### config.mk
export PLATFORM = ihp-sg13g2
export DESIGN_NAME = stack_ptr_ctrl
export DESIGN_NICKNAME = d
export VERILOG_FILES = /design/src/rtl/stack_ptr_ctrl.sv
export SDC_FILE = /design/constraint.sdc
export NUM_CORES = 1
export LEC_CHECK = 0
export BUFFER_PORTS_ARGS = -buffer_cell sg13g2_buf_2
export CORE_MARGIN = 25
export CORE_UTILIZATION = 54
export DETAILED_ROUTE_END_ITERATION = 7
export GPL_TIMING_DRIVEN = 0
export HOLD_SLACK_MARGIN = 0.1
export PLACE_DENSITY = 0.88
export SLEW_MARGIN = 10
export SYNTH_ARGS = -nofsm -noshare
export SYNTH_HDL_FRONTEND = slang
export SYNTH_SLANG_ARGS = --single-unit
### constraint.sdc
create_clock -name clk -period 3.5 [get_ports clk]
set_input_delay 0.175 -clock clk [delete_from_list [all_inputs] [get_ports clk]]
set_output_delay 0.175 -clock clk [all_outputs]
set_load 0.03 [all_outputs]
### src/rtl/stack_ptr_ctrl.sv
// Stack-pointer controller for the data stack (grows downward).
// Holds SP, sequences push/pop transactions to a synchronous stack memory,
// and reports full/empty/sticky-error status. The next SP on push comes from
// an external decrementer (dec_a -> dec_s).
// Ports:
//   clk, reset            clock, synchronous active-high reset
//   push, pop, wdata      request inputs, sampled only while ready=1
//   err_clr               clears the sticky err flag
//   ready, done           idle indication, one-cycle completion pulse
//   rdata                 last popped word
//   sp, empty, full, err  stack pointer and status
//   dec_a, dec_s          external decrementer operand/result
//   mem_*                 stack memory port (read data 1 cycle after mem_re)
module stack_ptr_ctrl #(
  parameter logic [13:0] SP_EMPTY = 14'h3FFF,
  parameter logic [13:0] SP_LIMIT = 14'h2000,
  parameter int unsigned DW       = 16
) (
  input  logic          clk,
  input  logic          reset,
  input  logic          push,
  input  logic          pop,
  input  logic [DW-1:0] wdata,
  input  logic          err_clr,
  output logic          ready,
  output logic          done,
  output logic [DW-1:0] rdata,
  output logic [13:0]   sp,
  output logic          empty,
  output logic          full,
  output logic          err,
  output logic [13:0]   dec_a,
  input  logic [13:0]   dec_s,
  output logic [13:0]   mem_addr,
  output logic [DW-1:0] mem_wdata,
  output logic          mem_we,
  output logic          mem_re,
  input  logic [DW-1:0] mem_rdata
);

  localparam int unsigned SPW = 14;

  typedef enum logic [1:0] {IDLE, PUSH_WR, POP_RD, POP_CAP} state_e;

  state_e          state_q, state_d;
  logic [SPW-1:0]  sp_q, sp_d;
  logic [DW-1:0]   rdata_q, rdata_d;
  logic            err_q, err_d;
  logic            done_q, done_d;
  logic            we_q, we_d;
  logic            re_q, re_d;
  logic [SPW-1:0]  addr_q, addr_d;
  logic [DW-1:0]   mwdata_q, mwdata_d;

  // Combinational decodes of state and SP
  assign ready = (state_q == IDLE);
  assign empty = (sp_q == SP_EMPTY);
  assign full  = (sp_q == SP_LIMIT);
  assign dec_a = sp_q;

  assign sp        = sp_q;
  assign rdata     = rdata_q;
  assign err       = err_q;
  assign done      = done_q;
  assign mem_we    = we_q;
  assign mem_re    = re_q;
  assign mem_addr  = addr_q;
  assign mem_wdata = mwdata_q;

  // State and output registers
  always_ff @(posedge clk) begin
    if (reset) begin
      state_q  <= IDLE;
      sp_q     <= SP_EMPTY;
      rdata_q  <= '0;
      err_q    <= 1'b0;
      done_q   <= 1'b0;
      we_q     <= 1'b0;
      re_q     <= 1'b0;
      addr_q   <= SP_EMPTY;
      mwdata_q <= '0;
    end else begin
      state_q  <= state_d;
      sp_q     <= sp_d;
      rdata_q  <= rdata_d;
      err_q    <= err_d;
      done_q   <= done_d;
      we_q     <= we_d;
      re_q     <= re_d;
      addr_q   <= addr_d;
      mwdata_q <= mwdata_d;
    end
  end

  // Next-state and registered-output logic
  always_comb begin
    state_d  = state_q;
    sp_d     = sp_q;
    rdata_d  = rdata_q;
    err_d    = err_q;
    done_d   = 1'b0;
    we_d     = 1'b0;
    re_d     = 1'b0;
    addr_d   = sp_q;
    mwdata_d = mwdata_q;

    // Clear first so that an illegal request in the same cycle wins
    if (err_clr) err_d = 1'b0;

    unique case (state_q)
      IDLE: begin
        if (push && pop) begin
          err_d = 1'b1;
        end else if (push) begin
          if (full) begin
            err_d = 1'b1;
          end else begin
            sp_d     = dec_s;
            mwdata_d = wdata;
            state_d  = PUSH_WR;
          end
        end else if (pop) begin
          if (empty) begin
            err_d = 1'b1;
          end else begin
            // Strobe on entry so the read data lands in POP_CAP
            re_d    = 1'b1;
            state_d = POP_RD;
          end
        end
      end
      PUSH_WR: begin
        // addr_d defaults to sp_q, which is already the new SP here
        we_d    = 1'b1;
        done_d  = 1'b1;
        state_d = IDLE;
      end
      POP_RD: begin
        state_d = POP_CAP;
      end
      POP_CAP: begin
        rdata_d = mem_rdata;
        sp_d    = SPW'(sp_q + 14'd1);
        done_d  = 1'b1;
        state_d = IDLE;
      end
      default: state_d = IDLE;
    endcase
  end

endmodule
### ihp-sg13g2_excerpts/config.mk
# Excerpt of ihp-sg13g2/config.mk
# A value set with ?= is a default, which the design's own settings replace.
export DONT_USE_CELLS += \
sg13g2_lgcp_1 \
sg13g2_sighold \
sg13g2_slgcp_1 \
sg13g2_dfrbp_2
export IO_PLACER_V ?= Metal2
export IO_PLACER_H ?= Metal3
export CORE_MARGIN ?= 17.5
export PLACE_DENSITY ?= 0.65
export MIN_ROUTING_LAYER    ?= Metal2
export MAX_ROUTING_LAYER    ?= Metal5
### ihp-sg13g2_excerpts/tech.lef
# Excerpt of ihp-sg13g2/lef/sg13g2_tech.lef
LAYER Metal2
  TYPE ROUTING ;
  DIRECTION VERTICAL ;
  PITCH 0.48 ;
  WIDTH 0.20 ;
END Metal2
LAYER Metal3
  TYPE ROUTING ;
  DIRECTION HORIZONTAL ;
  PITCH 0.42 ;
  WIDTH 0.20 ;
END Metal3
LAYER Metal4
  TYPE ROUTING ;
  DIRECTION VERTICAL ;
  PITCH 0.48 ;
  WIDTH 0.20 ;
END Metal4
LAYER Metal5
  TYPE ROUTING ;
  DIRECTION HORIZONTAL ;
  PITCH 0.42 ;
  WIDTH 0.20 ;
END Metal5
# Excerpt of ihp-sg13g2/lef/sg13g2_stdcell.lef
SITE CoreSite
  CLASS CORE ;
  SIZE 0.48 BY 3.78 ;
END CoreSite
### ihp-sg13g2_excerpts/setRC.tcl
# Excerpt of ihp-sg13g2/setRC.tcl
# Resistance in kohm and capacitance in pF, per um of wire. Final timing uses extracted values instead.
set_layer_rc -layer Metal2 -resistance 2.53519E-03 -capacitance 1.69121E-04
set_layer_rc -layer Metal3 -resistance 1.54329E-03 -capacitance 1.82832E-04
set_layer_rc -layer Metal4 -resistance 6.31424E-04 -capacitance 1.66454E-04
set_layer_rc -layer Metal5 -resistance 6.84051E-04 -capacitance 8.57431E-05
set_wire_rc -signal -resistance 2.07259E-03 -capacitance 1.73072E-04
set_wire_rc -clock -resistance 2.48603E-03 -capacitance 1.44812E-04
### ihp-sg13g2_excerpts/cells.lib
/* Parts of the Liberty data used for synthesis and timing (excerpt, values as in the source). It
   holds, for a selection of cell families, the type with the most total area after synthesis of run
   1. It also covers part of the worst setup path after layout of run 1. Some of that path's arcs
   have their delay table, with only the index points near the path's slews and loads. Other cells,
   attributes and tables are omitted. */
/* ihp-sg13g2/lib/sg13g2_stdcell_typ_1p20V_25C.lib */
library (sg13g2_stdcell_typ_1p20V_25C) {
  delay_model : table_lookup;
  capacitive_load_unit (1,pf);
  leakage_power_unit : "1pW";
  time_unit : "1ns";
  voltage_unit : "1V";
  input_threshold_pct_fall : 50;
  input_threshold_pct_rise : 50;
  nom_temperature : 25;
  nom_voltage : 1.2;
  output_threshold_pct_fall : 50;
  output_threshold_pct_rise : 50;
  slew_lower_threshold_pct_fall : 20;
  slew_lower_threshold_pct_rise : 20;
  slew_upper_threshold_pct_fall : 80;
  slew_upper_threshold_pct_rise : 80;
  operating_conditions (sg13g2_stdcell_typ_1p20V_25C) {
    process : 1;
    temperature : 25;
    voltage : 1.2;
  }
  lu_table_template (TIMING_DELAY_7x7ds1) {
    variable_1 : input_net_transition;
    variable_2 : total_output_net_capacitance;
  }
  cell (sg13g2_a21oi_1) {
    area : 9.072;
    cell_leakage_power : 114.477;
    pin (Y) {
      direction : "output";
      function : "!((A1*A2)+B1)";
    }
    pin (A1) {
      direction : "input";
      capacitance : 0.00301392;
    }
    pin (A2) {
      direction : "input";
      capacitance : 0.00304949;
    }
    pin (B1) {
      direction : "input";
      capacitance : 0.00287829;
    }
  }
  cell (sg13g2_and4_1) {
    area : 14.5152;
    pin (X) {
      direction : "output";
      function : "(A*B*C*D)";
      timing () {
        related_pin : "D";
        timing_sense : positive_unate;
        timing_type : combinational;
        cell_rise (TIMING_DELAY_7x7ds1) {
          index_1 ("0.0966, 0.174");
          index_2 ("0.001, 0.0234, 0.039");
          values ( \
            "0.167619, 0.250848, 0.296248", \
            "0.188147, 0.272422, 0.317811" \
          );
        }
      }
    }
    pin (A) {
      direction : "input";
      capacitance : 0.00236977;
    }
    pin (B) {
      direction : "input";
      capacitance : 0.00249579;
    }
    pin (C) {
      direction : "input";
      capacitance : 0.00249119;
    }
    pin (D) {
      direction : "input";
      capacitance : 0.00249915;
    }
  }
  cell (sg13g2_buf_1) {
    area : 7.2576;
    cell_leakage_power : 110.317;
    pin (X) {
      direction : "output";
      function : "A";
    }
    pin (A) {
      direction : "input";
      capacitance : 0.00226339;
    }
  }
  cell (sg13g2_buf_8) {
    area : 23.5872;
    pin (X) {
      direction : "output";
      function : "A";
      timing () {
        related_pin : "A";
        timing_sense : positive_unate;
        timing_type : combinational;
        cell_rise (TIMING_DELAY_7x7ds1) {
          index_1 ("0.0186, 0.0966, 0.174, 0.3294");
          index_2 ("0.001, 0.1872");
          values ( \
            "0.0558704, 0.128711", \
            "0.0936785, 0.167695", \
            "0.118276, 0.194256", \
            "0.153844, 0.234287" \
          );
        }
      }
    }
    pin (A) {
      direction : "input";
      capacitance : 0.00856578;
    }
  }
  cell (sg13g2_dfrbpq_1) {
    area : 48.9888;
    cell_leakage_power : 510.516;
    pin (Q) {
      direction : "output";
      function : "IQ";
      timing () {
        related_pin : "CLK";
        timing_sense : non_unate;
        timing_type : rising_edge;
        cell_fall (TIMING_DELAY_7x7ds1) {
          index_1 ("0.0186, 0.0966, 0.174");
          index_2 ("0.001, 0.0234");
          values ( \
            "0.154285, 0.209118", \
            "0.191894, 0.246853", \
            "0.217177, 0.272107" \
          );
        }
      }
    }
    pin (CLK) {
      direction : "input";
      capacitance : 0.00276968;
    }
    pin (D) {
      direction : "input";
      capacitance : 0.00141962;
    }
    pin (RESET_B) {
      direction : "input";
      capacitance : 0.00508666;
    }
    ff (IQ,IQN) {
      clear : "RESET_B'";
      clocked_on : "CLK";
      next_state : "D";
    }
  }
  cell (sg13g2_nand2_1) {
    area : 7.2576;
    cell_leakage_power : 81.2456;
    pin (Y) {
      direction : "output";
      function : "!(A*B)";
      timing () {
        related_pin : "B";
        timing_sense : negative_unate;
        timing_type : combinational;
        cell_fall (TIMING_DELAY_7x7ds1) {
          index_1 ("0.0966, 0.174, 0.3294");
          index_2 ("0.001, 0.0234, 0.039");
          values ( \
            "0.0596944, 0.16506, 0.229528", \
            "0.0739712, 0.196359, 0.264002", \
            "0.0923331, 0.247586, 0.323694" \
          );
        }
      }
    }
    pin (A) {
      direction : "input";
      capacitance : 0.00288593;
    }
    pin (B) {
      direction : "input";
      capacitance : 0.00297812;
    }
  }
  cell (sg13g2_nor4_2) {
    area : 21.7728;
    pin (Y) {
      direction : "output";
      function : "!(A+B+C+D)";
      timing () {
        related_pin : "A";
        timing_sense : negative_unate;
        timing_type : combinational;
        cell_rise (TIMING_DELAY_7x7ds1) {
          index_1 ("0.0966, 0.174");
          index_2 ("0.001, 0.0468, 0.078");
          values ( \
            "0.13666, 0.41212, 0.597162", \
            "0.153314, 0.431654, 0.616906" \
          );
        }
      }
    }
    pin (A) {
      direction : "input";
      capacitance : 0.00575888;
    }
    pin (B) {
      direction : "input";
      capacitance : 0.00571716;
    }
    pin (C) {
      direction : "input";
      capacitance : 0.00567206;
    }
    pin (D) {
      direction : "input";
      capacitance : 0.00553397;
    }
  }
  cell (sg13g2_or2_1) {
    area : 9.072;
    cell_leakage_power : 114.895;
    pin (X) {
      direction : "output";
      function : "(A+B)";
    }
    pin (A) {
      direction : "input";
      capacitance : 0.00246875;
    }
    pin (B) {
      direction : "input";
      capacitance : 0.00229712;
    }
  }
}
* Use of the excerpt's cells after synthesis of run 1
** Cells by type
- dfrbpq_1 :: number 66, area of all instances 3233.3 sq um
- nand2_1 :: number 75, area of all instances 544.3 sq um
- a21oi_1 :: number 42, area of all instances 381.0 sq um
- buf_1 :: number 24, area of all instances 174.2 sq um
- or2_1 :: number 16, area of all instances 145.2 sq um
- buf_8 :: number 3, area of all instances 70.8 sq um
- nor4_2 :: number 3, area of all instances 65.3 sq um
- and4_1 :: number 2, area of all instances 29.0 sq um
- other types (24) :: number 87, area of all instances 914.3 sq um
- all cells :: number 318, area of all instances 5557.4 sq um

* Worst setup path after layout of run 1, arc by arc
Extracted parasitics: loads include the wires, and delays are computed at the effective capacitance, not at the whole load.
** Launch
- Kind :: register -> register
- Clock arrival at the launching flip-flop :: 0.3308 ns
** Arcs
- dfrbpq_1 :: arc CLK->Q, edges rise->fall, wire delay to the input 0.0000 ns, input slew 0.0364 ns, load capacitance 0.0147 pF, arc delay 0.1962 ns
- buf_1 :: arc A->X, edges fall->fall, wire delay to the input 0.0002 ns, input slew 0.0532 ns, load capacitance 0.0386 pF, arc delay 0.1566 ns
- nor4_2 :: arc A->Y, edges fall->rise, wire delay to the input 0.0009 ns, input slew 0.1246 ns, load capacitance 0.0044 pF, arc delay 0.1630 ns
- and4_1 :: arc D->X, edges rise->rise, wire delay to the input 0.0000 ns, input slew 0.1085 ns, load capacitance 0.0106 pF, arc delay 0.2066 ns
- buf_8 :: arc A->X, edges rise->rise, wire delay to the input 0.0002 ns, input slew 0.0667 ns, load capacitance 0.0322 pF, arc delay 0.0914 ns
- or2_1 :: arc A->X, edges rise->rise, wire delay to the input 0.0002 ns, input slew 0.0307 ns, load capacitance 0.0101 pF, arc delay 0.0888 ns
- buf_8 :: arc A->X, edges rise->rise, wire delay to the input 0.0001 ns, input slew 0.0509 ns, load capacitance 0.0072 pF, arc delay 0.0740 ns
- buf_1 :: arc A->X, edges rise->rise, wire delay to the input 0.0000 ns, input slew 0.0189 ns, load capacitance 0.0653 pF, arc delay 0.2313 ns
- buf_8 :: arc A->X, edges rise->rise, wire delay to the input 0.0016 ns, input slew 0.2698 ns, load capacitance 0.0146 pF, arc delay 0.1460 ns
- buf_1 :: arc A->X, edges rise->rise, wire delay to the input 0.0002 ns, input slew 0.0329 ns, load capacitance 0.0418 pF, arc delay 0.1725 ns
- nand2_1 :: arc B->Y, edges rise->fall, wire delay to the input 0.0006 ns, input slew 0.1752 ns, load capacitance 0.0067 pF, arc delay 0.1055 ns
- a21oi_1 :: arc A2->Y, edges fall->rise, wire delay to the input 0.0001 ns, input slew 0.0657 ns, load capacitance 0.0054 pF, arc delay 0.0981 ns
** At the end point
- Arrival time :: 2.0650 ns
- Data required time :: 3.6931 ns
- Slack :: 1.6281 ns

==> impl_metrics.xml, run 1 <==
<?xml version="1.0" encoding="UTF-8"?>
<metrics>
  <group name="layout">
    <metric name="final_net_count" unit="">646</metric>
    <metric name="final_util" unit="">0.8623</metric>
    <metric name="flow.area_growth_from_synthesis" unit="%">53.71</metric>
    <metric name="final_common_cell" unit="">buf_2</metric>
    <metric name="n_antenna_cell" unit="">0</metric>
    <metric name="drive_above_1_share" unit="">0.2669</metric>
    <metric name="commonest_cells_after_routing_fill_and_taps_aside" unit="">133 x buf_2, 75 x nand2_1, 66 x dfrbpq_1, 66 x tiehi, 45 x dlygate4sd3_1</metric>
    <metric name="final_cell_count_no_fill" unit="">607</metric>
  </group>
  <group name="floorplanning">
    <metric name="floorplan.initialDensity" unit="">0.5610</metric>
    <metric name="dieWidth" unit="um">151.4</metric>
    <metric name="well_tap_count" unit="">0</metric>
    <metric name="coreArea" unit="sq mm">0.009907</metric>
    <metric name="placementRows" unit="">26</metric>
    <metric name="design.portCount" unit="">132</metric>
    <metric name="design.die.area" unit="sq mm">0.02294</metric>
    <metric name="die_h" unit="um">151.4</metric>
  </group>
  <group name="placement">
    <metric name="numPlacedInstances" unit="">531</metric>
    <metric name="finalWeightedCongestion" unit="">0.5670</metric>
    <metric name="dpl.hpwl" unit="mm">11.59</metric>
    <metric name="buffer_ports.inserted" unit="">130</metric>
  </group>
  <group name="detailed_routing">
    <metric name="route.metal4.wl" unit="um">692</metric>
    <metric name="wl_metal2" unit="mm">9.050</metric>
    <metric name="remaining_drc_errors" unit="">0</metric>
    <metric name="drtPass1Iterations" unit="">4</metric>
    <metric name="route.detailed.vias_per_inst" unit="">5.183</metric>
    <metric name="total_via_count_after_detailed_routing" unit="">3146</metric>
    <metric name="detail_route.iter0.violations" unit="">211</metric>
    <metric name="routed_wire_length_on_metal3" unit="mm">6.037</metric>
    <metric name="ant_nets" unit="">0</metric>
    <metric name="postRouteWirelength" unit="mm">15.78</metric>
    <metric name="wl_per_instance" unit="um">26.00</metric>
  </group>
  <group name="yosys">
    <metric name="synthesis.area" unit="sq mm">0.005558</metric>
    <metric name="ys_types" unit="">32</metric>
    <metric name="syn_inst" unit="">318</metric>
    <metric name="yosysWarningCount" unit="">1</metric>
    <metric name="synth.ff_latch_count" unit="">66</metric>
    <metric name="syn-mean-instance-area" unit="sq um">17.48</metric>
    <metric name="yosysSeqAreaShare" unit="">0.5818</metric>
  </group>
  <group name="worst_setup_path">
    <metric name="ff2ff_path_depth" unit="">11</metric>
    <metric name="critical-path-max-stage-delay" unit="ns">0.23</metric>
    <metric name="critPathMaxFanout" unit="">8</metric>
    <metric name="worst_ep_required_time" unit="ns">3.69</metric>
    <metric name="worst-endpoint-arrival" unit="ns">2.07</metric>
    <metric name="cp-end-kind" unit="">flop</metric>
    <metric name="path_cells" unit="">buf_1 &gt; nor4_2 &gt; and4_1 &gt; buf_8 &gt; or2_1 &gt; buf_8 &gt; buf_1 &gt; buf_8 &gt; buf_1 &gt; nand2_1 &gt; a21oi_1</metric>
    <metric name="path_class" unit="">reg -&gt; reg</metric>
    <metric name="worst-r2r-setup-slack" unit="ns">1.63</metric>
    <metric name="crit_slowest_cell" unit="">buf_1</metric>
    <metric name="crit_path_start_kind" unit="">flop</metric>
  </group>
  <group name="pwr">
    <metric name="power.density" unit="mW/mm^2">218.5</metric>
    <metric name="total_leakage_power" unit="nW">162.7</metric>
    <metric name="internal_power" unit="mW">1.489</metric>
    <metric name="combPwrFrac" unit="">0.132</metric>
    <metric name="power.share.sequential" unit="">0.559</metric>
    <metric name="peakVddDrop" unit="V">0.003835</metric>
    <metric name="clock_power_share" unit="">0.309</metric>
    <metric name="switching_share" unit="">0.2019</metric>
    <metric name="netsw" unit="mW">0.3768</metric>
  </group>
  <group name="job">
    <metric name="maxCapViolCount" unit="">0</metric>
  </group>
  <group name="worst_hold_path">
    <metric name="hold_path_class" unit="">in -&gt; reg</metric>
    <metric name="worst_hold_path.num_cells" unit="">4</metric>
  </group>
  <group name="timing">
    <metric name="hold-worst-slack" unit="ns">0.1274</metric>
    <metric name="max_slew_margin" unit="">0.8788</metric>
    <metric name="report.final.hold_viol_count" unit="">0</metric>
    <metric name="fanout_violations" unit="">1</metric>
    <metric name="slew_viol_final" unit="">0</metric>
    <metric name="clock_skew" unit="ns">0.005861</metric>
    <metric name="worst-slew-pin-transition" unit="ns">0.3039</metric>
    <metric name="setup_total_negative_slack" unit="ns">0</metric>
    <metric name="fmax" unit="MHz">534.2</metric>
    <metric name="min_period_over_period" unit="">0.5348</metric>
    <metric name="grt_setup_unrepaired" unit="">false</metric>
    <metric name="shortest_clock_period_the_worst_path_allows_after_layout" unit="ns">1.872</metric>
    <metric name="timing.final.setup_violations" unit="">0</metric>
  </group>
  <group name="cts">
    <metric name="clock_latency" unit="ns">0.33</metric>
    <metric name="cts_h_tree_depth" unit="">4</metric>
    <metric name="cts_inserted_buffers" unit="">17</metric>
    <metric name="clk_root_buffer_cell" unit="">buf_4</metric>
    <metric name="cts_setup_buffers" unit="">0</metric>
    <metric name="path_clk_slew" unit="ns">0.04</metric>
    <metric name="cts_resized" unit="">0</metric>
    <metric name="tritoncts" unit="">built</metric>
    <metric name="clk_path_buf_depth" unit="">2</metric>
    <metric name="clkSinkCount" unit="">66</metric>
    <metric name="holdBufCountCts" unit="">45</metric>
  </group>
  <group name="grt">
    <metric name="grt_remaining_overflow" unit="">0</metric>
    <metric name="grt_start_max_net_pins" unit="">17</metric>
    <metric name="grt_first_pass_wirelength" unit="mm">23.98</metric>
    <metric name="grt_util_all_layers" unit="">0.09328</metric>
    <metric name="number_of_global_route_vias_before_repair" unit="">3176</metric>
    <metric name="number_of_antenna_violations_at_the_first_check_in_global_routing" unit="">0</metric>
  </group>
  <group name="run_status">
    <metric name="outcome" unit="">complete, but fails checks</metric>
    <metric name="violations" unit="">max-fanout violations</metric>
  </group>
</metrics>
[critical path: cells and delay by family, from the launching register on]
family                 cells  cell delay, ns
DFF                        1            0.20
AOI/OAI and AO/OA          1            0.10
and+or+nand+nor            4            0.57
buffers and inverters      6            0.87
[state kept, by name, indices dropped and copies added (netlist names)]
name,flops
dec_a,14
done,1
err,1
mem_addr,14
mem_re,1
mem_wdata,16
mem_we,1
rdata,16
state_q,2
[synth_stat cells (all sizes together)]
library cell,count,area [sq um]
a21o,10,127.0
a21oi,43,395.5
a221oi,1,14.52
a22oi,3,32.55
and2,4,36.29
and3,5,63.50
and4,2,29.03
buf,32,332.0
dfrbpq,66,3233
inv,9,48.99
mux2,2,36.29
nand2,75,544.3
nand2b,3,27.22
nand3,6,54.43
nand3b,2,25.40
nand4,3,32.66
nor2,6,50.80
nor2b,4,36.29
nor3,4,43.55
nor4,4,76.20
o21ai,14,127.0
or2,16,145.2
or3,3,38.10
tiehi,1,7.258
[path summary, 6_finish.rpt]
check                                 start                        end
setup / recovery      dec_a[0]$_SDFFE_PP1P_  mem_wdata[5]$_SDFFE_PP0P_
hold / removal                     dec_s[9]      dec_a[9]$_SDFFE_PP1P_
setup reg to reg      dec_a[0]$_SDFFE_PP1P_  mem_wdata[5]$_SDFFE_PP0P_
hold reg to reg   mem_wdata[8]$_SDFFE_PP0P_  mem_wdata[8]$_SDFFE_PP0P_
[power by group through the flow]
stage,Clock [mW],Combinational (mW),Sequential (mW)
after detailed placement,0,0.207,1.05
after CTS,0.582,0.241,1.04
final,0.577,0.246,1.04
after floorplan,0,0.0977,1.08
after global routing,0.620,0.266,1.05
after global placement,0,0.197,1.05
[cell type report]
type,instances,area (sq um)
sequential,66,3233
timing repair buffer,193,2045
multi-input combinational,210,1936
fill,330,1364
tie,66,479.0
clock buffer,17,391.9
buffer,32,332.0
clock inverter,14,76.20
inverter,9,48.99
[metrics by stage]
stage          area [sq um]  worst slack, ns  total power [mW]
6_report               8542            1.628             1.866
5_1_grt                8542            1.514             1.931
4_1_cts                8542            1.637             1.865
3_5_place_dp           7339            1.664             1.259
3_3_place_gp           7209            2.229             1.248
2_1_floorplan          6029            2.222             1.174
[metal layers]
metal   vias to the layer above  track usage  part of all wire
Metal5                        -            0                 0
Metal4                        0     0.001744             0.044
Metal3                      105       0.1286              0.38
Metal2                     1432       0.2580              0.57
Metal1                     1609            -                 -
[cells by family (layout without fill, tap and decap cells)]
kind of cell / count (synthesis) / after routing / synth area share
AND/OR/NAND/NOR: 137 / 137 / 0.2165
AO/OA/AOI/OAI: 71 / 71 / 0.1253
flip-flops: 66 / 66 / 0.5818
buffers and inverters: 41 / 265 / 0.06856
multiplexers: 2 / 2 / 0.006530
other: 1 / 66 / 0.001306
(Power assumes the default switching activity.)
==> run 2, diff against run 1 <==
--- a/config.mk
+++ b/config.mk
@@ -7,11 +7,11 @@
 export LEC_CHECK = 0
 export BUFFER_PORTS_ARGS = -buffer_cell sg13g2_buf_2
 export CORE_MARGIN = 25
-export CORE_UTILIZATION = 54
+export CORE_UTILIZATION = 50
 export DETAILED_ROUTE_END_ITERATION = 7
 export GPL_TIMING_DRIVEN = 0
 export HOLD_SLACK_MARGIN = 0.1
-export PLACE_DENSITY = 0.88
+export PLACE_DENSITY = 0.82
 export SLEW_MARGIN = 10
 export SYNTH_ARGS = -nofsm -noshare
 export SYNTH_HDL_FRONTEND = slang
==> constraint.sdc (replaced) <==
create_clock -name clk -period 1.8 [get_ports clk]
set_input_delay 0.09 -clock clk [delete_from_list [all_inputs] [get_ports clk]]
set_output_delay 0.09 -clock clk [all_outputs]
set_load 0.03 [all_outputs]
==> impl_metrics.xml, run 2 (synthesis gave the netlist of run 1 again) <==
<?xml version="1.0" encoding="UTF-8"?>
<metrics>
  <group name="detailed_routing">
    <metric name="total_via_count_after_detailed_routing" unit="">3148</metric>
    <metric name="wl_metal2" unit="mm">8.521</metric>
    <metric name="route.metal4.wl" unit="um">828</metric>
    <metric name="top_layer" unit="">Metal4</metric>
    <metric name="postRouteWirelength" unit="mm">15.73</metric>
    <metric name="routed_wire_length_on_metal3" unit="mm">6.378</metric>
    <metric name="wl_per_instance" unit="um">25.66</metric>
    <metric name="route.detailed.vias_per_inst" unit="">5.135</metric>
    <metric name="remaining_drc_errors" unit="">0</metric>
    <metric name="detail_route.iter0.violations" unit="">173</metric>
    <metric name="drtPass1Iterations" unit="">4</metric>
    <metric name="ant_nets" unit="">0</metric>
  </group>
  <group name="cts">
    <metric name="path_clk_slew" unit="ns">0.03</metric>
    <metric name="tritoncts" unit="">built</metric>
    <metric name="clk_root_buffer_cell" unit="">buf_4</metric>
    <metric name="cts_inserted_buffers" unit="">17</metric>
    <metric name="clock_latency" unit="ns">0.33</metric>
    <metric name="clk_path_buf_depth" unit="">2</metric>
    <metric name="cts_h_tree_depth" unit="">4</metric>
    <metric name="clkSinkCount" unit="">66</metric>
  </group>
  <group name="grt">
    <metric name="grt_first_pass_wirelength" unit="mm">23.31</metric>
    <metric name="number_of_global_route_vias_before_repair" unit="">3206</metric>
    <metric name="grt_start_max_net_pins" unit="">17</metric>
    <metric name="grt_remaining_overflow" unit="">0</metric>
    <metric name="number_of_antenna_violations_at_the_first_check_in_global_routing" unit="">0</metric>
    <metric name="grt_util_all_layers" unit="">0.08876</metric>
  </group>
  <group name="timing">
    <metric name="slew_viol_final" unit="">0</metric>
    <metric name="report.final.hold_viol_count" unit="">0</metric>
    <metric name="max_slew_margin" unit="">0.8827</metric>
    <metric name="setup_total_negative_slack" unit="ns">0</metric>
    <metric name="fanout_violations" unit="">1</metric>
    <metric name="fmax" unit="MHz">600.1</metric>
    <metric name="clock_skew" unit="ns">0.003417</metric>
    <metric name="worst-slew-pin-transition" unit="ns">0.2942</metric>
    <metric name="finalWorstSetupSlack" unit="ns">0.1336</metric>
    <metric name="timing.final.setup_violations" unit="">0</metric>
    <metric name="hold-worst-slack" unit="ns">0.2990</metric>
    <metric name="shortest_clock_period_the_worst_path_allows_after_layout" unit="ns">1.666</metric>
    <metric name="min_period_over_period" unit="">0.9258</metric>
    <metric name="grt_setup_unrepaired" unit="">false</metric>
  </group>
  <group name="worst_setup_path">
    <metric name="cp.buffers_inverters" unit="">6</metric>
    <metric name="worst_path_dominant_cell_family" unit="">buffers and inverters</metric>
    <metric name="cp-end-kind" unit="">flop</metric>
    <metric name="worst_ep_required_time" unit="ns">1.99</metric>
    <metric name="path_depth" unit="">11</metric>
    <metric name="critical-path-top-cell-by-count" unit="">buf_2</metric>
    <metric name="critical-path-max-stage-delay" unit="ns">0.21</metric>
    <metric name="crit_path_start_kind" unit="">flop</metric>
    <metric name="worst-endpoint-arrival" unit="ns">1.86</metric>
    <metric name="path_class" unit="">reg -&gt; reg</metric>
    <metric name="path_cells" unit="">buf_2 &gt; nor4_2 &gt; and4_1 &gt; buf_8 &gt; or2_1 &gt; buf_8 &gt; buf_2 &gt; buf_16 &gt; buf_2 &gt; a21oi_2 &gt; o21ai_1</metric>
    <metric name="ff2ff_path_depth" unit="">11</metric>
    <metric name="crit_slowest_cell" unit="">and4_1</metric>
    <metric name="critPathMaxFanout" unit="">8</metric>
  </group>
  <group name="floorplanning">
    <metric name="design.die.area" unit="sq mm">0.02416</metric>
    <metric name="dieWidth" unit="um">155.4</metric>
    <metric name="well_tap_count" unit="">0</metric>
    <metric name="design.portCount" unit="">132</metric>
    <metric name="floorplan.initialDensity" unit="">0.5204</metric>
    <metric name="coreArea" unit="sq mm">0.01068</metric>
    <metric name="die_h" unit="um">155.4</metric>
    <metric name="placementRows" unit="">27</metric>
  </group>
  <group name="worst_hold_path">
    <metric name="worst_hold_path.num_cells" unit="">2</metric>
    <metric name="hold_path_class" unit="">reg -&gt; reg</metric>
  </group>
  <group name="layout">
    <metric name="final_net_count" unit="">652</metric>
    <metric name="commonest_cells_after_routing_fill_and_taps_aside" unit="">137 x buf_2, 75 x nand2_1, 66 x dfrbpq_1, 66 x tiehi, 51 x dlygate4sd3_1</metric>
    <metric name="drive_above_1_share" unit="">0.2708</metric>
    <metric name="fill_cells" unit="">413</metric>
    <metric name="final_common_cell" unit="">buf_2</metric>
    <metric name="n_antenna_cell" unit="">0</metric>
    <metric name="flow.area_growth_from_synthesis" unit="%">55.60</metric>
  </group>
  <group name="run_status">
    <metric name="outcome" unit="">complete, but fails checks</metric>
    <metric name="violations" unit="">max-fanout violations</metric>
  </group>
  <group name="pwr">
    <metric name="total_leakage_power" unit="nW">201.3</metric>
    <metric name="power.density" unit="mW/mm^2">420.4</metric>
    <metric name="peakVddDrop" unit="V">0.004352</metric>
  </group>
  <group name="placement">
    <metric name="dpl.hpwl" unit="mm">11.53</metric>
    <metric name="buffer_ports.inserted" unit="">130</metric>
    <metric name="dpl_worst_slack" unit="ns">-0.07284</metric>
    <metric name="finalWeightedCongestion" unit="">0.5724</metric>
  </group>
  <group name="job">
    <metric name="maxCapViolCount" unit="">0</metric>
  </group>
</metrics>
==> run 2: changes by cell type in the layout (fill, tap and decap cells not counted), sizes merged <==
cell / previous run / this run
dlygate4sd3: 45 / 51
==> run 2: metal layers <==
metal,up-vias,track usage
Metal1,1615,-
Metal2,1414,0.2342
Metal3,119,0.1289
Metal4,0,0.004749
Metal5,-,0
==> run 2: worst paths after layout <==
path,startpoint,to,slack [ns]
max,dec_a[0]$_SDFFE_PP1P_,dec_a[2]$_SDFFE_PP1P_,0.13
min,mem_wdata[5]$_SDFFE_PP0P_,mem_wdata[5]$_SDFFE_PP0P_,0.30
max reg2reg,dec_a[0]$_SDFFE_PP1P_,dec_a[2]$_SDFFE_PP1P_,0.13
min reg2reg,mem_wdata[5]$_SDFFE_PP0P_,mem_wdata[5]$_SDFFE_PP0P_,0.30
==> run 2: power breakdown <==
part	switching (mW)	internal, mW
Combinational	0.264	0.222
Sequential	0.0377	1.99
Clock	0.429	0.692
==> run 2: worst reg2reg max path, stage by stage (launching register included) <==
cell and delay, ns:
dfrbpq_1 0.20, buf_2 0.13, nor4_2 0.15, and4_1 0.21, buf_8 0.09, or2_1 0.09, buf_8 0.08, buf_2 0.16
buf_16 0.12, buf_2 0.13, a21oi_2 0.07, o21ai_1 0.11
==> run 2: final cells by class <==
cell class	count	area (sq um)	share of cell area
clock buffers	17	391.9	0.04532
tie cells	66	479.0	0.05539
multi-input cells	210	1936	0.2239
flip-flops and latches	66	3233	0.3739
clock inverters	14	76.20	0.008812
inverters	9	48.99	0.005665
plain buffers	32	332.0	0.03840
repair buffers	199	2150	0.2486
==> run 2: what timing repair did <==
| item | 4_1_cts | 5_1_grt |
|---|---|---|
| endpoints found under the hold margin | 58 | 0 |
| hold buffers | 51 | 0 |
| setup buffers | 0 | 0 |
| gates resized for setup | 1 | 3 |
| endpoints found under the setup margin | 16 | 17 |
==> run 2: per-stage QoR <==
stage | cell area [sq um] | total power, mW | util | cells
finish | 8647 | 3.635 | 0.8097 | 613
CTS | 8642 | 3.640 | 0.8092 | 613
global route | 8647 | 3.764 | 0.8097 | 613
floorplan | 6029 | 2.282 | - | 383
detailed placement | 7339 | 2.448 | 0.6872 | 531
global placement | 7209 | 2.428 | 0.6750 | 513
==> run 3, diff against run 2 <==
--- a/config.mk
+++ b/config.mk
@@ -12,6 +12,7 @@
 export GPL_TIMING_DRIVEN = 0
 export HOLD_SLACK_MARGIN = 0.1
 export PLACE_DENSITY = 0.82
+export SETUP_SLACK_MARGIN = 0.5
 export SLEW_MARGIN = 10
 export SYNTH_ARGS = -nofsm -noshare
 export SYNTH_HDL_FRONTEND = slang
==> impl_metrics.xml, run 3 (synthesis gave the netlist of run 1 again) <==
<?xml version="1.0" encoding="UTF-8"?>
<metrics>
  <group name="placement">
    <metric name="buffer_ports.inserted" unit="">130</metric>
    <metric name="dpl_worst_slack" unit="ns">-0.07284</metric>
    <metric name="dpl.hpwl" unit="mm">11.53</metric>
    <metric name="finalWeightedCongestion" unit="">0.5724</metric>
  </group>
  <group name="worst_hold_path">
    <metric name="whs_endpoint" unit="">mem_re$_SDFF_PP0_</metric>
    <metric name="hold_path_class" unit="">in -&gt; reg</metric>
    <metric name="worst_hold_path.num_cells" unit="">3</metric>
    <metric name="min_from" unit="">push</metric>
  </group>
  <group name="detailed_routing">
    <metric name="wl_per_instance" unit="um">28.31</metric>
    <metric name="postRouteWirelength" unit="mm">18.15</metric>
    <metric name="drtPass1Iterations" unit="">4</metric>
    <metric name="ant_nets" unit="">0</metric>
    <metric name="remaining_drc_errors" unit="">0</metric>
    <metric name="detail_route.iter0.violations" unit="">292</metric>
    <metric name="total_via_count_after_detailed_routing" unit="">3486</metric>
    <metric name="route.detailed.vias_per_inst" unit="">5.438</metric>
  </group>
  <group name="cts">
    <metric name="tritoncts" unit="">built</metric>
    <metric name="clock_latency" unit="ns">0.34</metric>
    <metric name="clk_root_buffer_cell" unit="">buf_4</metric>
    <metric name="clkSinkCount" unit="">66</metric>
    <metric name="path_clk_slew" unit="ns">0.03</metric>
    <metric name="clk_path_buf_depth" unit="">2</metric>
    <metric name="cts_h_tree_depth" unit="">4</metric>
    <metric name="cts_inserted_buffers" unit="">17</metric>
  </group>
  <group name="timing">
    <metric name="grt_setup_unrepaired" unit="">true</metric>
    <metric name="fmax" unit="MHz">713.1</metric>
    <metric name="max_slew_margin" unit="">0.8682</metric>
    <metric name="slew_viol_final" unit="">0</metric>
    <metric name="clock_skew" unit="ns">0.003823</metric>
    <metric name="worst-slew-pin-transition" unit="ns">0.3305</metric>
    <metric name="shortest_clock_period_the_worst_path_allows_after_layout" unit="ns">1.402</metric>
    <metric name="fanout_violations" unit="">1</metric>
    <metric name="min_period_over_period" unit="">0.7791</metric>
    <metric name="timing.final.setup_violations" unit="">0</metric>
    <metric name="finalWorstSetupSlack" unit="ns">0.3976</metric>
    <metric name="hold-worst-slack" unit="ns">0.2866</metric>
    <metric name="report.final.hold_viol_count" unit="">0</metric>
  </group>
  <group name="grt">
    <metric name="grt_remaining_overflow" unit="">0</metric>
    <metric name="number_of_antenna_violations_at_the_first_check_in_global_routing" unit="">0</metric>
    <metric name="grt_util_all_layers" unit="">0.09589</metric>
    <metric name="grt_start_max_net_pins" unit="">17</metric>
    <metric name="grt_first_pass_wirelength" unit="mm">25.08</metric>
    <metric name="number_of_global_route_vias_before_repair" unit="">3390</metric>
  </group>
  <group name="worst_setup_path">
    <metric name="worst-endpoint-arrival" unit="ns">1.61</metric>
    <metric name="cp-end-kind" unit="">flop</metric>
    <metric name="path_class" unit="">reg -&gt; reg</metric>
    <metric name="crit_slowest_cell" unit="">and4_1</metric>
    <metric name="setup.worst_path.start" unit="">dec_a[0]$_SDFFE_PP1P_</metric>
    <metric name="ff2ff_path_depth" unit="">11</metric>
    <metric name="critical-path-max-stage-delay" unit="ns">0.21</metric>
    <metric name="worst_ep_required_time" unit="ns">2.01</metric>
    <metric name="path_cells" unit="">buf_8 &gt; nor4_2 &gt; and4_1 &gt; buf_8 &gt; or2_1 &gt; buf_8 &gt; buf_16 &gt; buf_16 &gt; buf_16 &gt; nand2_1 &gt; a21oi_2</metric>
    <metric name="critPathMaxFanout" unit="">8</metric>
    <metric name="timing.rr.end" unit="">mem_wdata[3]$_SDFFE_PP0P_</metric>
    <metric name="reg2reg_from" unit="">dec_a[0]$_SDFFE_PP1P_</metric>
    <metric name="worst-r2r-setup-slack" unit="ns">0.40</metric>
    <metric name="crit_path_start_kind" unit="">flop</metric>
  </group>
  <group name="layout">
    <metric name="final_net_count" unit="">680</metric>
    <metric name="register_area" unit="sq mm">0.003262</metric>
    <metric name="commonest_cells_after_routing_fill_and_taps_aside" unit="">141 x buf_2, 67 x nand2_1, 66 x tiehi, 53 x buf_1</metric>
    <metric name="final_util" unit="">0.8627</metric>
    <metric name="multiInputGateArea" unit="sq mm">0.002050</metric>
    <metric name="final_common_cell" unit="">buf_2</metric>
    <metric name="fill_cells" unit="">361</metric>
    <metric name="drive_above_1_share" unit="">0.3479</metric>
    <metric name="n_antenna_cell" unit="">0</metric>
    <metric name="flow.area_growth_from_synthesis" unit="%">65.79</metric>
  </group>
  <group name="floorplanning">
    <metric name="floorplan.initialDensity" unit="">0.5204</metric>
    <metric name="placementRows" unit="">27</metric>
    <metric name="coreArea" unit="sq mm">0.01068</metric>
    <metric name="well_tap_count" unit="">0</metric>
    <metric name="die_h" unit="um">155.4</metric>
    <metric name="design.portCount" unit="">132</metric>
    <metric name="dieWidth" unit="um">155.4</metric>
    <metric name="design.die.area" unit="sq mm">0.02416</metric>
  </group>
  <group name="pwr">
    <metric name="peakVddDrop" unit="V">0.004348</metric>
    <metric name="total_leakage_power" unit="nW">180.6</metric>
    <metric name="power.density" unit="mW/mm^2">410.0</metric>
  </group>
  <group name="run_status">
    <metric name="outcome" unit="">complete, but fails checks</metric>
    <metric name="violations" unit="">max-fanout violations</metric>
  </group>
  <group name="job">
    <metric name="maxCapViolCount" unit="">0</metric>
  </group>
</metrics>
-- run 3: repair_timing --
action	CTS	global route
pin swaps	10	25
endpoints found under the hold margin	58	0
resized for setup	35	43
hold buffers	50	0
setup endpoints to repair	34	43
setup buffers	24	5
-- run 3: worst max-delay path, delay by kind of cell, from the launching register on --
family / cells / cell delay [ns]
simple gates: 4 / 0.53
buf+inv: 6 / 0.47
flops: 1 / 0.19
compound gates: 1 / 0.08
-- run 3: report_power, final --
group	switching, mW	total, mW	internal [mW]
clock	0.448	1.14	0.693
combinational	0.314	0.602	0.288
sequential	0.0368	2.03	2.00
-- run 3: metrics by stage --
stage	total power [mW]	cells	cell area, sq um	TNS (ns)
final	3.778	641	9214	0
after global routing	3.896	641	9214	0
after CTS	3.703	636	8934	0
after detailed placement	2.448	531	7339	-0.5806
after global placement	2.428	513	7209	0
after floorplan	2.282	383	6029	0
-- run 3: worst max path at each step --
stage	endpoint	cells after the start	slack, ns
2_1_floorplan	dec_a[0]$_SDFFE_PP1P_	7	0.52
3_3_place_gp	dec_a[3]$_SDFFE_PP1P_	7	0.53
3_5_place_dp	dec_a[2]$_SDFFE_PP1P_	11	-0.07
4_1_cts	empty	7	0.44
5_1_grt	dec_a[2]$_SDFFE_PP1P_	11	0.34
6_report	mem_wdata[3]$_SDFFE_PP0P_	11	0.40
-- run 3: cell type report --
| class | count | share of cell area |
|---|---|---|
| Multi-Input combinational cell | 210 | 0.2225 |
| Sequential cell | 66 | 0.3541 |
| Tie cell | 66 | 0.05199 |
| Timing Repair Buffer | 227 | 0.2775 |
| Inverter | 9 | 0.005514 |
| Buffer | 32 | 0.03761 |
| Clock inverter | 14 | 0.008271 |
| Clock buffer | 17 | 0.04254 |
-- run 3: layer usage --
layer / GRT usage / vias up / part of all wire / wire length, um
Metal1: - / 1669 / - / -
Metal2: 0.2604 / 1597 / 0.54 / 9831
Metal3: 0.1333 / 215 / 0.38 / 6936
Metal4: 0.005509 / 5 / 0.075 / 1355
Metal5: 0 / - / 0.0012 / 22
